==> src/rtl/sram_to_fifo_if.sv <==
// rtl/sram_to_fifo_if.sv - control, SRAM read and FIFO push signal bundle for sram_to_fifo
//
// Purpose: groups every non-clock, non-reset signal of sram_to_fifo into one bundle.
// The master modport is the sram_to_fifo side. The slave modport is the
// environment side (requester, SRAM and FIFO).
//
// Signals:
//   start         transfer request, sampled only while the engine is idle
//   base_addr     first SRAM word address, latched when start is accepted
//   length        number of words to move (0 .. 2^aw), latched when start is accepted
//   sram_rd       one-cycle SRAM read strobe
//   sram_addr     SRAM read address, valid while sram_rd=1
//   sram_data_in  SRAM read data, valid while sram_done=1
//   sram_done     SRAM read-complete pulse
//   full          downstream FIFO cannot accept a word
//   push          FIFO write enable, one word per high cycle
//   fifo_data_out word written to the FIFO, valid while push=1
//   busy          engine is not idle
//   done          one-cycle pulse at the end of a transfer
interface sram_to_fifo_if #(
   parameter int dw = 32,
   parameter int aw = 10
);
   logic          start;
   logic [aw-1:0] base_addr;
   logic [aw:0]   length;
   logic          sram_rd;
   logic [aw-1:0] sram_addr;
   logic [dw-1:0] sram_data_in;
   logic          sram_done;
   logic          full;
   logic          push;
   logic [dw-1:0] fifo_data_out;
   logic          busy;
   logic          done;

   modport master (
      input  start, base_addr, length, sram_data_in, sram_done, full,
      output sram_rd, sram_addr, push, fifo_data_out, busy, done
   );

   modport slave (
      output start, base_addr, length, sram_data_in, sram_done, full,
      input  sram_rd, sram_addr, push, fifo_data_out, busy, done
   );
endinterface

==> src/rtl/sram_to_fifo.sv <==
// rtl/sram_to_fifo.sv - moves a block of SRAM words into a downstream FIFO
//
// Purpose: on an accepted start, reads `length` consecutive SRAM words
// beginning at base_addr. The address wraps modulo 2^aw. Each word is pushed
// into a FIFO in ascending address order. Only one SRAM read is outstanding
// at any time. The engine stalls while the FIFO is full and pulses done at
// the end of the transfer.
//
// Ports:
//   wb_clk  single clock; all state changes on its rising edge
//   wb_rst  synchronous active-high reset; it has priority over start
//   bus     sram_to_fifo_if.master bundle (handshake, SRAM and FIFO signals)
module sram_to_fifo #(
   parameter int dw = 32,
   parameter int aw = 10
) (
   input  logic                 wb_clk,
   input  logic                 wb_rst,
   sram_to_fifo_if.master       bus
);

   typedef enum logic [2:0] {
      ST_IDLE = 3'd0,
      ST_READ = 3'd1,
      ST_WAIT = 3'd2,
      ST_PUSH = 3'd3,
      ST_DONE = 3'd4
   } state_t;

   state_t        state_q,     state_d;
   logic [aw-1:0] addr_q,      addr_d;       // address of the word in flight
   logic [aw:0]   remaining_q, remaining_d;  // words still to push, 0 .. 2^aw
   logic [dw-1:0] data_q,      data_d;       // captured SRAM word
   logic [aw-1:0] sram_addr_q, sram_addr_d;  // held between reads

   // State register and datapath registers.
   always_ff @(posedge wb_clk) begin
      if (wb_rst) begin
         state_q     <= ST_IDLE;
         addr_q      <= '0;
         remaining_q <= '0;
         data_q      <= '0;
         sram_addr_q <= '0;
      end else begin
         state_q     <= state_d;
         addr_q      <= addr_d;
         remaining_q <= remaining_d;
         data_q      <= data_d;
         sram_addr_q <= sram_addr_d;
      end
   end

   // Next-state and datapath update.
   // sram_addr is loaded only on the edge that enters READ. It equals addr
   // throughout the read strobe and keeps that value until the next read,
   // even though addr advances in PUSH.
   always_comb begin
      state_d     = state_q;
      addr_d      = addr_q;
      remaining_d = remaining_q;
      data_d      = data_q;
      sram_addr_d = sram_addr_q;

      case (state_q)
         ST_IDLE: begin
            if (bus.start) begin
               addr_d      = bus.base_addr;
               remaining_d = bus.length;
               if (bus.length == '0) begin
                  state_d = ST_DONE;
               end else begin
                  state_d     = ST_READ;
                  sram_addr_d = bus.base_addr;
               end
            end
         end

         ST_READ: begin
            state_d = ST_WAIT;
         end

         ST_WAIT: begin
            if (bus.sram_done) begin
               data_d  = bus.sram_data_in;
               state_d = ST_PUSH;
            end
         end

         ST_PUSH: begin
            // While full is asserted, stall with every register frozen.
            if (!bus.full) begin
               addr_d      = addr_q + 1'b1;      // natural wrap at 2^aw
               remaining_d = remaining_q - 1'b1;
               if (remaining_q == {{aw{1'b0}}, 1'b1}) begin
                  state_d = ST_DONE;
               end else begin
                  state_d     = ST_READ;
                  sram_addr_d = addr_q + 1'b1;
               end
            end
         end

         ST_DONE: begin
            state_d = ST_IDLE;
         end

         default: begin
            state_d = ST_IDLE;
         end
      endcase
   end

   // Outputs are decoded from the current state. push also depends
   // combinationally on full, so a word leaves on the first non-full cycle.
   assign bus.sram_rd       = (state_q == ST_READ);
   assign bus.sram_addr     = sram_addr_q;
   assign bus.push          = (state_q == ST_PUSH) && !bus.full;
   assign bus.fifo_data_out = data_q;
   assign bus.busy          = (state_q != ST_IDLE);
   assign bus.done          = (state_q == ST_DONE);

endmodule

==> src/flat_wrapper.sv <==
// flat-port wrapper written by rule: the top's interface ports become plain ports
module sram_to_fifo_flat 
#(
   parameter int dw = 32,
   parameter int aw = 10
)
  (wb_clk, wb_rst, bus_start, bus_base_addr, bus_length, bus_sram_data_in, bus_sram_done, bus_full, bus_sram_rd, bus_sram_addr, bus_push, bus_fifo_data_out, bus_busy, bus_done);
  sram_to_fifo_if #(.dw(dw), .aw(aw)) bus_i ();
  input  logic wb_clk;
  input  logic wb_rst;
  input wire logic [$bits(bus_i.start)-1:0] bus_start;
  input wire logic [$bits(bus_i.base_addr)-1:0] bus_base_addr;
  input wire logic [$bits(bus_i.length)-1:0] bus_length;
  input wire logic [$bits(bus_i.sram_data_in)-1:0] bus_sram_data_in;
  input wire logic [$bits(bus_i.sram_done)-1:0] bus_sram_done;
  input wire logic [$bits(bus_i.full)-1:0] bus_full;
  output wire logic [$bits(bus_i.sram_rd)-1:0] bus_sram_rd;
  output wire logic [$bits(bus_i.sram_addr)-1:0] bus_sram_addr;
  output wire logic [$bits(bus_i.push)-1:0] bus_push;
  output wire logic [$bits(bus_i.fifo_data_out)-1:0] bus_fifo_data_out;
  output wire logic [$bits(bus_i.busy)-1:0] bus_busy;
  output wire logic [$bits(bus_i.done)-1:0] bus_done;
  assign bus_i.start = bus_start;
  assign bus_i.base_addr = bus_base_addr;
  assign bus_i.length = bus_length;
  assign bus_i.sram_data_in = bus_sram_data_in;
  assign bus_i.sram_done = bus_sram_done;
  assign bus_i.full = bus_full;
  assign bus_sram_rd = bus_i.sram_rd;
  assign bus_sram_addr = bus_i.sram_addr;
  assign bus_push = bus_i.push;
  assign bus_fifo_data_out = bus_i.fifo_data_out;
  assign bus_busy = bus_i.busy;
  assign bus_done = bus_i.done;
  sram_to_fifo #(.dw(dw), .aw(aw)) u_core (.wb_clk(wb_clk), .wb_rst(wb_rst), .bus(bus_i));
endmodule
==> config.mk <==
export PLATFORM = ihp-sg13g2
export DESIGN_NAME = sram_to_fifo_flat
export DESIGN_NICKNAME = d
export VERILOG_FILES = /design/src/rtl/sram_to_fifo_if.sv /design/src/rtl/sram_to_fifo.sv /design/src/flat_wrapper.sv
export SDC_FILE = /design/constraint.sdc
export NUM_CORES = 1
export LEC_CHECK = 0
export ABC_AREA = 0
export ABC_CLOCK_PERIOD_IN_PS = 2400
export BUFFER_PORTS_ARGS = -buffer_cell sg13g2_buf_2
export CAP_MARGIN = 5
export CORE_ASPECT_RATIO = 1.75
export CORE_MARGIN = 17
export CORE_UTILIZATION = 40
export DETAILED_ROUTE_END_ITERATION = 7
export PLACE_DENSITY = 0.7
export REMOVE_ABC_BUFFERS = 1
export SLEW_MARGIN = 5
export SYNTH_ARGS = -nofsm -noshare
export SYNTH_HDL_FRONTEND = slang
export SYNTH_SLANG_ARGS = --single-unit
==> constraint.sdc <==
create_clock -name wb_clk -period 2.4 [get_ports wb_clk]
set_input_delay 0.48 -clock wb_clk [delete_from_list [all_inputs] [get_ports wb_clk]]
set_output_delay 0.48 -clock wb_clk [all_outputs]
set_load 0.01 [all_outputs]
# After elaboration in Yosys (flattened, before gate mapping)
# Cells that the tools add are included.
# classes
add_sub_neg	2
n_eq_ne	10
mux	17
reduce_logical	10
# ops
op	count
$mux 10	6
$pmux 10 s2	2
$mux 11	2
$pmux 11 s2	1
$mux 3	5
$pmux 3 s4	1
$eq 11x1->1 const B	1
$logic_not 11->1	1
$sub 11x1->11 const B	1
$add 10x1->10 const B	1
$ne 2x2->1 const B	5
$eq 3x2->1 const B	2
$reduce_and 3->1	2
$reduce_and 5->1	1
$eq 3x1->1 const B	1
$eq 3x3->1 const B	1
$logic_not 3->1	1
$reduce_bool 3->1	1
$reduce_and 2->1	1
$reduce_bool 2->1	1
$logic_and 1x1->1	1
$logic_not 1->1	1
# totals
regBits	66
input_bits	58
word_cells	44

# Longest topological paths before layout
# Gate-level depths: netlist of run 1.
# logic_depth
word_depth	4
depth_mapped	8
ltp_nobuf	5

# Least setup slack after synthesis of run 1
# Ideal clock, no wire load.
# synth_timing
path_type	input-to-reg
start	in bus_length[7]
end	reg u_core.sram_addr_q[1], in the netlist u_core.bus.sram_addr[1]
setup_ns	0.126
arrival_ns	1.154
setup_slack_ns	1.120
cell_stages	6
n_path_buf	1
cell_sequence	nor4_1 and4_1 a21o_2 buf_8 o21ai_1 a21oi_1
# synth_via
elab_chain_cells	3
# synth_rtl
element	line_no	source
from (decl)	flat_wrapper.sv:13	input wire logic [$bits(bus_i.length)-1:0] bus_length;
$logic_not 11->1	sram_to_fifo.sv:69	if (bus.length == '0) begin
$ne 2x2->1 (no source line)	n/a	
$reduce_and 5->1 (no source line)	n/a	
to (signal assigned)	sram_to_fifo.sv:49	sram_addr_q <= sram_addr_d;
to (decl)	sram_to_fifo.sv:34	logic [aw-1:0] sram_addr_q, sram_addr_d;
# No other way between the ends.
# A chain may end at the register's enable or synchronous reset.

# Final worst setup path of run 1
# layout_timing
start	reg u_core.state_q[1]
end	out bus_push
# layout_via
elab_chain_cells	2
# layout_rtl
element	line_no	source
from (decl)	sram_to_fifo.sv:30	state_t state_q, state_d;
from (signal assigned)	sram_to_fifo.sv:45	state_q <= state_d;
$eq 3x2->1	sram_to_fifo.sv:117	assign bus.push = (state_q == ST_PUSH) && !bus.full;
$logic_and 1x1->1	sram_to_fifo.sv:117	
to (decl)	flat_wrapper.sv:19	output wire logic [$bits(bus_i.push)-1:0] bus_push;
# No other way between the ends.

==> results.txt, run 1 <==
Area leader, netlist: dfrbpq_1
Core Util, Final: 0.544
Iter 0 DRT Violations: 296
WHS: 294 ps
Setup Skew: 8.59 ps
Most common cell after layout, fill and taps aside: buf_2
Root buffer cell: buf_8
Outcome: finished with violations
Total track usage: 0.0774
Synthesis-to-layout area growth: 33.5%
R2r worst-path depth: 6
Global route overflow: 0
RD Place Congestion: 0.567
FF-to-FF setup slack: 730 ps
Post-synth top flop: dfrbpq_1
Failing checks: fanout limit
WP data arrival: 1360 ps
ANT nets after route: 0
Via density per instance: 5.48
Max-slew violation count: 0
Crit-path max FO: 8
Reg2Reg Capture Point: u_core.bus.sram_addr[6]
CP Capture Point: bus_push
Die width: 130 um
Warnings, synthesis: 1
Setup_tns: 0 ps
DRC: 0
Initial Util: 0.408
Wire length on Metal4: 489 um
Tapcell count: 0
Share of the synthesized area in the top cell type: 0.499
Die Height: 202 um
First-pass GRT wire length: 22.6 mm
First-pass DRT Iterations: 4
ANT cells: 0
Max-fanout violation count: 1
Postcts setup bufs: 0
FF-to-FF Start: u_core.state_q[1]
Area contributors post-synth: dfrbpq_1, nand2_1, a21oi_1
Final Power: 3.91 mW
WL Metal3: 6.14 mm
Hold WC Path Type: register to register
RSZ-0062 raised after global routing: false
Post-synthesis sequential area ratio: 0.499
Seq cells post-synth: 66
CTS tree: built
Crit path time final: 1840 ps
Slew headroom: 0.848
Layout cell share with drive strength beyond 1: 0.203
WP data required: 1920 ps
Clock latency at the later pin of the worst-skew pair: 290 ps
Critical path launch point type: register
DR vias: 3449
Std cell rows: 44
Final worst-path cycle share: 0.765
Post-CTS Resized: 0
# port buffers: 103
Slew @ Worst Pin: 381 ps
Crit. End Element: output pin
Hold Buf Count CTS: 0
Fin. Hold Viols: 0
Worst-path clk slew: 30 ps
Max clock buf depth: 2
Max VDD drop: 3.73 mV
Setup crit start: u_core.state_q[1]
Cells after synthesis: 422
Final wirelength: 14.5 mm
Io pins: 104
Post-DP HPWL: 11.6 mm
Avg WL per Cell: 23.1 um
Largest net degree at the start of global routing: 17
Vias in the first global route: 3411
CTS Buf Count: 17
Nets: 675
# clock sinks: 66
Routed Metal2 length: 7.90 mm
Core footprint: 15900 um2
Leakage power: 503 nW
Max Cap Viol: 0
Final Setup Violations: 0
Post-synthesis cell area: 6480 um2
Initial antenna violation count: 0
Commonest non-fill, non-tap cells in the layout: buf_2, nand2_1, dfrbpq_1, tiehi, a21oi_1
Power Dens Cells: 453 nW/um2
FMAX: 545 MHz
Syn Area/Cell: 15.3 um2
Htree depth: 4
Critical path class: register to output pin
Unique masters post-synth: 34
Die area: 26300 um2
==> report_power, final <==
part / switching, mW / internal (mW)
clock network: 0.408 / 1.01
logic: 0.421 / 0.273
registers: 0.0868 / 1.71
==> routing by layer <==
layer   track usage  share of wire  up-vias
Metal5            0              0        -
Metal2        0.208           0.54     1521
Metal4      0.00283          0.034        0
Metal1            -              -     1837
Metal3        0.112           0.42       91
==> cells in the mapped netlist (6+ instances only) <==
cell type	n
a21oi_1	65
a221oi_1	6
and2_1	6
buf_1	17
dfrbpq_1	66
inv_1	22
nand2_1	92
nand2b_1	8
nand3_1	15
nor2_1	17
nor3_1	9
nor4_1	10
o21ai_1	31
or2_1	6
==> area by class of cell <==
type / instances / area (um2)
clock inverter: 14 / 76.2
timing repair buffer: 140 / 1200
multi-input combinational: 304 / 2790
tie: 66 / 479
sequential: 66 / 3230
clock buffer: 17 / 749
inverter: 22 / 120
fill: 897 / 7240
==> per-stage QoR <==
stage	instance area [um2]	worst slack, ps	std cells
6_report	8650	565	629
5_1_grt	8650	429	629
4_1_cts	8650	536	629
3_5_place_dp	7820	707	598
3_3_place_gp	7820	752	598
2_1_floorplan	6620	369	458
==> flip-flops by register name, summed over array words and instances, names as in the netlist <==
| signal | count |
|---|---|
| u_core.remaining_q | 11 |
| u_core.bus.sram_addr | 10 |
| u_core.state_q | 3 |
| u_core.addr_q | 10 |
| u_core.bus.fifo_data_out | 32 |
==> kinds of logic after synthesis <==
logic type      synth area share
xor+xnor                  0.0112
compound gates             0.165
flops                      0.499
mux                       0.0140
simple gates               0.240
buf+inv                   0.0697
other cells              0.00112
==> critical path, cell delays in order (launching register included) <==
cell and delay (ps):
dfrbpq_1 270, nand3b_1 380, buf_1 220, nor2_1 90, buf_2 100
==> how the worst min path moves through the flow <==
| stage | depth (start not counted) | slack (ps) | from | to |
|---|---|---|---|---|
| after floorplan | 2 | 270 | u_core.remaining_q[7] | u_core.remaining_q[7] |
| after CTS | 2 | 300 | u_core.bus.fifo_data_out[20] | u_core.bus.fifo_data_out[20] |
| final | 2 | 290 | u_core.bus.fifo_data_out[20] | u_core.bus.fifo_data_out[20] |
| after global placement | 2 | 290 | u_core.bus.fifo_data_out[17] | u_core.bus.fifo_data_out[17] |
| after detailed placement | 2 | 290 | u_core.bus.fifo_data_out[20] | u_core.bus.fifo_data_out[20] |
| after global routing | 2 | 310 | u_core.bus.sram_addr[0] | u_core.bus.sram_addr[0] |
Note: power is estimated with default switching activity, not from simulation.
==> run 2, diff against run 1 <==
Settings changed: ABC_CLOCK_PERIOD_IN_PS 2400 to 1600, PLACE_DENSITY 0.7 to 0.72.
Clock period 2.4 ns to 1.6 ns, I/O delays scaled along.
==> results.txt, run 2 (same netlist as run 1, synthesis figures left out) <==
Outcome: finished with violations (unchanged)
Failing checks: fanout limit (unchanged)
Max-slew violation count: 0 (unchanged)
# port buffers: 103 (unchanged)
ANT nets after route: 0 (unchanged)
Post-route cell area: 8710 um2 (was 8650 um2)
Max reg flops: 32 (unchanged)
ANT cells: 0 (unchanged)
GR Util Metal4: 0.00283 (unchanged)
FMAX: 705 MHz
Routed Metal2 length: 7.51 mm (was 7.90 mm)
Multi-input gate area: 2790 um2 (unchanged)
WHS: 197 ps (was 294 ps)
Crit path time final: 1420 ps
Max clock buf depth: 2 (unchanged)
Total track usage: 0.0764 (was 0.0774)
Core footprint: 15900 um2 (unchanged)
RSZ-0062 raised after global routing: false (unchanged)
# clock sinks: 66 (unchanged)
Leakage power: 496 nW (was 503 nW)
Avg WL per Cell: 22.7 um (was 23.1 um)
Power Dens Cells: 677 nW/um2 (was 453 nW/um2)
Critical path class: register to output pin (unchanged)
Max-fanout violation count: 1 (unchanged)
Synthesis-to-layout area growth: 34.5% (was 33.5%)
Cell Chain, Critical Path: nand3b_1, buf_2, nor2_1, buf_2 (was nand3b_1, buf_1, nor2_1, buf_2)
Wire length on Metal4: 678 um (was 489 um)
Worst-path cell with the longest stage delay: dfrbpq_1 (was nand3b_1)
Nets: 682 (was 675)
Worst stage delay on the critical path: 270 ps (was 380 ps)
Final wirelength: 14.4 mm (was 14.5 mm)
Final worst-path cycle share: 0.887
Postcts setup bufs: 0 (unchanged)
Hold WC Path Type: input pin to register (was register to register)
Vias in the first global route: 3428 (was 3411)
Slew @ Worst Pin: 297 ps (was 381 ps)
FF-to-FF setup slack: 230 ps (was 730 ps)
CP top delay family: simple AND/OR/NAND/NOR gates (unchanged)
Die width: 130 um (unchanged)
DR vias: 3516 (was 3449)
Die area: 26300 um2 (unchanged)
Setup Skew: 4.68 ps (was 8.59 ps)
Max Cap Viol: 0 (unchanged)
Largest net degree at the start of global routing: 17 (unchanged)
First-pass DRT Iterations: 4 (unchanged)
FILL cells: 909 (was 897)
Post-Layout Cell Count: 636 (was 629)
Clock latency at the later pin of the worst-skew pair: 290 ps (about the same)
WP data required: 1280 ps (was 1920 ps)
Via density per instance: 5.53 (was 5.48)
Std cell rows: 44 (unchanged)
Register area: 3230 um2 (unchanged)
Iter 0 DRT Violations: 161 (was 296)
Initial Util: 0.408 (unchanged)
Grt Metal3 use: 0.115 (was 0.112)
Setup ws final: 181 ps (was 565 ps)
Tapcell count: 0 (unchanged)
Worst-path clk slew: 30 ps (about the same)
WL Metal3: 6.22 mm (was 6.14 mm)
First-pass GRT wire length: 22.5 mm (was 22.6 mm)
Htree depth: 4 (unchanged)
Buf/Inv on CP: 2 (unchanged)
Crit-path most repeated cell: buf_2
Slew headroom: 0.881 (was 0.848)
Placed insts: 605 (was 598)
DRC: 0 (unchanged)
Final Setup Violations: 0 (unchanged)
Max VDD drop: 5.77 mV (was 3.73 mV)
RD Place Congestion: 0.554 (was 0.567)
Most common cell after layout, fill and taps aside: buf_2 (unchanged)
Io pins: 104 (unchanged)
Global route overflow: 0 (unchanged)
Cell Area, Placed: 7890 um2 (was 7820 um2)
Post-DP HPWL: 11.7 mm (was 11.6 mm)
Layout cell share with drive strength beyond 1: 0.209 (was 0.203)
GR peak layer: Metal2 (unchanged)
Commonest non-fill, non-tap cells in the layout: buf_2, nand2_1, dfrbpq_1, tiehi, a21oi_1 (unchanged)
Hold Buf Count CTS: 0 (unchanged)
GR Layer Usage Metal2: 0.199 (was 0.208)
Post-CTS Resized: 0 (unchanged)
WP data arrival: 1100 ps (was 1360 ps)
Fin. Hold Viols: 0 (unchanged)
Root buffer cell: buf_8 (unchanged)
CTS Buf Count: 17 (unchanged)
Critical path launch point type: register (unchanged)
Crit-path max FO: 8 (unchanged)
Initial antenna violation count: 0 (unchanged)
Crit. End Element: output pin (unchanged)
DP Worst Slack: 94.4 ps (was 707 ps)
CTS tree: built (unchanged)
Die Height: 202 um (unchanged)
## run 2: changes by cell type in the layout (fill, tap and decap cells not counted), sizes merged
| cell | delta |
|---|---|
| buf | +7 |
## run 2: power breakdown
part           switching (mW)  internal [mW]  total, mW
combinational           0.640          0.426       1.07
clock                   0.616           1.52       2.14
sequential              0.130           2.57       2.70
total                    1.39           4.52       5.90
## run 2: path summary, 6_finish.rpt
kind	startpoint	endpoint	cells after the start
max	u_core.state_q[1]	bus_push	4
min	bus_sram_data_in[10]	u_core.bus.fifo_data_out[10]	3
max reg2reg	u_core.state_q[1]	u_core.bus.sram_addr[5]	6
min reg2reg	u_core.bus.fifo_data_out[10]	u_core.bus.fifo_data_out[10]	2
## run 2: worst reg2reg max path, stage by stage (launching register included)
cell	delay, ps
dfrbpq_1	270
nand3b_1	200
buf_2	160
buf_1	150
a221oi_1	260
nand3_1	130
a21oi_1	70
## run 2: area by class of cell
| cell class | instances | area share |
|---|---|---|
| flip-flops and latches | 66 | 0.371 |
| repair buffers | 147 | 0.146 |
| inverters | 22 | 0.0137 |
| tie cells | 66 | 0.0550 |
| clock buffers | 17 | 0.0860 |
| clock inverters | 14 | 0.00875 |
| multi-input cells | 304 | 0.320 |
## run 2: metrics by stage
| stage | power [mW] | TNS (ps) | util |
|---|---|---|---|
| 3_3_place_gp | 3.75 | 0 | 0.496 |
| 4_1_cts | 5.93 | 0 | 0.548 |
| 6_report | 5.90 | 0 | 0.548 |
| 3_5_place_dp | 3.77 | 0 | 0.496 |
| 5_1_grt | 6.14 | 0 | 0.548 |
| 2_1_floorplan | 3.31 | -8550 | - |
## run 2: routing by layer
metal	up-vias	share of wire
Metal5	-	0
Metal4	0	0.047
Metal3	89	0.43
Metal2	1583	0.52
Metal1	1844	-
==> run 3, diff against run 2 <==
Settings changed: ABC_CLOCK_PERIOD_IN_PS 1600 to 1200, BUFFER_PORTS_ARGS -buffer_cell sg13g2_buf_2 to unset, DONT_BUFFER_PORTS set to 1, PLACE_DENSITY 0.72 to 0.64.
Clock period 1.6 ns to 1.2 ns, I/O delays scaled along.
==> results.txt, run 3 (same netlist as run 1, synthesis figures left out) <==
Die width: 130 um (unchanged)
Global route overflow: 0 (unchanged)
RD Place Congestion: 0.535 (was 0.554)
Logic pwr share: 0.178 (was 0.181)
Core footprint: 15900 um2 (unchanged)
Initial antenna violation count: 0 (unchanged)
FMAX: 860 MHz
Post-DP HPWL: 10.9 mm (was 11.7 mm)
Final Setup Violations: 0 (unchanged)
Tapcell count: 0 (unchanged)
Synthesis-to-layout area growth: 26.5% (was 34.5%)
Multi-input gate area: 2830 um2 (was 2790 um2)
Crit path time final: 1160 ps
Crit. End Element: output pin (unchanged)
Most common cell after layout, fill and taps aside: nand2_1 (was buf_2)
FF-to-FF setup slack: 70 ps (was 230 ps)
Initial Util: 0.408 (unchanged)
Max-slew violation count: 0 (unchanged)
Reg2Reg Capture Point: u_core.bus.fifo_data_out[20] (was u_core.bus.sram_addr[5])
ANT nets after route: 0 (unchanged)
FILL cells: 931 (was 909)
WP data arrival: 920 ps (was 1100 ps)
Iter 0 DRT Violations: 265 (was 161)
Critical path launch point type: register (unchanged)
FF-to-FF Start: u_core.state_q[0] (was u_core.state_q[1])
Crit-path max FO: 8 (unchanged)
Uppermost routed layer: Metal4 (unchanged)
Register area: 3240 um2 (was 3230 um2)
R2r worst-path depth: 7 (was 6)
Wire length on Metal4: 410 um (was 678 um)
WP data required: 960 ps (was 1280 ps)
Routed Metal2 length: 7.48 mm (was 7.51 mm)
Placed insts: 515 (was 605)
Std cell rows: 44 (unchanged)
Htree depth: 4 (unchanged)
Max clock buf depth: 2 (unchanged)
Commonest non-fill, non-tap cells in the layout: nand2_1, tiehi, a21oi_1, dfrbpq_1, buf_1 (was buf_2, nand2_1, dfrbpq_1, tiehi, a21oi_1)
Failing checks: fanout limit (unchanged)
Power Dens Cells: 967 nW/um2 (was 677 nW/um2)
Slew @ Worst Pin: 269 ps (was 297 ps)
Clock power frac: 0.363 (was 0.362)
Final wirelength: 14.2 mm (was 14.4 mm)
Critical path class: register to output pin (unchanged)
WHS Path Cells: 1 (was 3)
Hold Path Sink: u_core.bus.sram_addr[7] (was u_core.bus.fifo_data_out[10])
Via density per instance: 5.73 (was 5.53)
WL Metal3: 6.28 mm (was 6.22 mm)
ANT cells: 0 (unchanged)
Total track usage: 0.0759 (was 0.0764)
Setup_tns: 0 ps (unchanged)
DRC: 0 (unchanged)
Nets: 603 (was 682)
Die area: 26300 um2 (unchanged)
DR vias: 3192 (was 3516)
Fin. Hold Viols: 0 (unchanged)
Avg WL per Cell: 25.4 um (was 22.7 um)
Post-route cell area: 8190 um2 (was 8710 um2)
Die Height: 202 um (unchanged)
Final worst-path cycle share: 0.969
Outcome: finished with violations (unchanged)
Reg power frac: 0.459 (was 0.457)
Setup Skew: 7.36 ps (was 4.68 ps)
Max-fanout violation count: 1 (unchanged)
First-pass GRT wire length: 22.0 mm (was 22.5 mm)
Layout cell share with drive strength beyond 1: 0.113 (was 0.209)
Max VDD drop: 9.50 mV (was 5.77 mV)
Max Cap Viol: 0 (unchanged)
Cell Area, Placed: 7170 um2 (was 7890 um2)
Worst-path clk slew: 30 ps (about the same)
Int Power: 6.07 mW (was 4.52 mW)
Worst Min Path Start: wb_rst (was bus_sram_data_in[10])
Post-Layout Cell Count: 557 (was 636)
First-pass DRT Iterations: 5 (was 4)
Slew headroom: 0.893 (was 0.881)
Hold WC Path Type: input pin to register (unchanged)
Vias in the first global route: 3197 (was 3428)
Clock latency at the later pin of the worst-skew pair: 300 ps (was 290 ps)
Leakage power: 524 nW (was 496 nW)
Sw Share: 0.234 (was 0.235)
CTS tree: built (unchanged)
# clock sinks: 66 (unchanged)
Largest net degree at the start of global routing: 67 (was 17)
RSZ-0062 raised after global routing: true (was false)
Io pins: 104 (unchanged)
Root buffer cell: buf_8 (unchanged)
CTS Buf Count: 17 (unchanged)
Switch Pwr: 1.85 mW (was 1.39 mW)
Max reg flops: 32 (unchanged)
# port buffers: 0 (was 103)
==> run 3: metal layers <==
metal	global-route usage	up-vias
Metal5	0	-
Metal4	0.000177	0
Metal3	0.115	78
Metal2	0.199	1415
Metal1	-	1699
==> run 3: worst max-delay path by stage <==
stage | startpoint | to | slack, ps | depth (start not counted)
2_1_floorplan | u_core.state_q[2] | u_core.bus.sram_addr[3] | -830 | 5
5_1_grt | u_core.state_q[0] | bus_push | -40 | 4
3_5_place_dp | u_core.state_q[0] | u_core.addr_q[8] | -20 | 6
4_1_cts | u_core.addr_q[3] | u_core.addr_q[8] | 0.5 | 6
6_report | u_core.state_q[0] | bus_push | 40 | 4
3_3_place_gp | bus_length[7] | u_core.bus.sram_addr[8] | -4 | 6
==> run 3: worst max-delay path: stages (launching register included) <==
cell,delay (ps)
dfrbpq_2,200
nand3b_1,120
buf_4,130
buf_16,90
nor2_2,90
==> run 3: cell type report <==
class,count,area share
multi-input cells,304,0.346
repair buffers,68,0.0850
clock inverters,14,0.00930
tie cells,66,0.0585
clock buffers,17,0.0915
flip-flops and latches,66,0.395
inverters,22,0.0146
==> run 3: per-stage QoR <==
step / total power, mW / worst slack, ps / utilization / hold WS [ps]
final: 7.93 / 37.1 / 0.516 / 5.29
after global routing: 8.26 / -36.4 / 0.516 / 7.95
after CTS: 7.90 / 0.479 / 0.506 / 5.46
after detailed placement: 4.99 / -20.8 / 0.451 / 297
after global placement: 4.96 / -3.75 / 0.451 / 294
after floorplan: 4.42 / -831 / - / 274
==> run 3: power by group through the flow <==
stage          Sequential, mW  Clock [mW]  Combinational (mW)
2_1_floorplan            3.61           0               0.807
3_3_place_gp             3.66           0                1.30
3_5_place_dp             3.67           0                1.32
4_1_cts                  3.65        2.92                1.34
5_1_grt                  3.67        3.01                1.57
6_report                 3.64        2.87                1.41
==> run 3: repair_timing <==
| item | 4_1_cts | 5_1_grt |
|---|---|---|
| setup endpoints to repair | 5 | 35 |
| hold buffers | 0 | 2 |
| hold endpoints to repair | 0 | 8 |
| pin swaps | 3 | 10 |
| cloned | 0 | 0 |
| setup buffers | 4 | 7 |
| gates resized for setup | 4 | 17 |
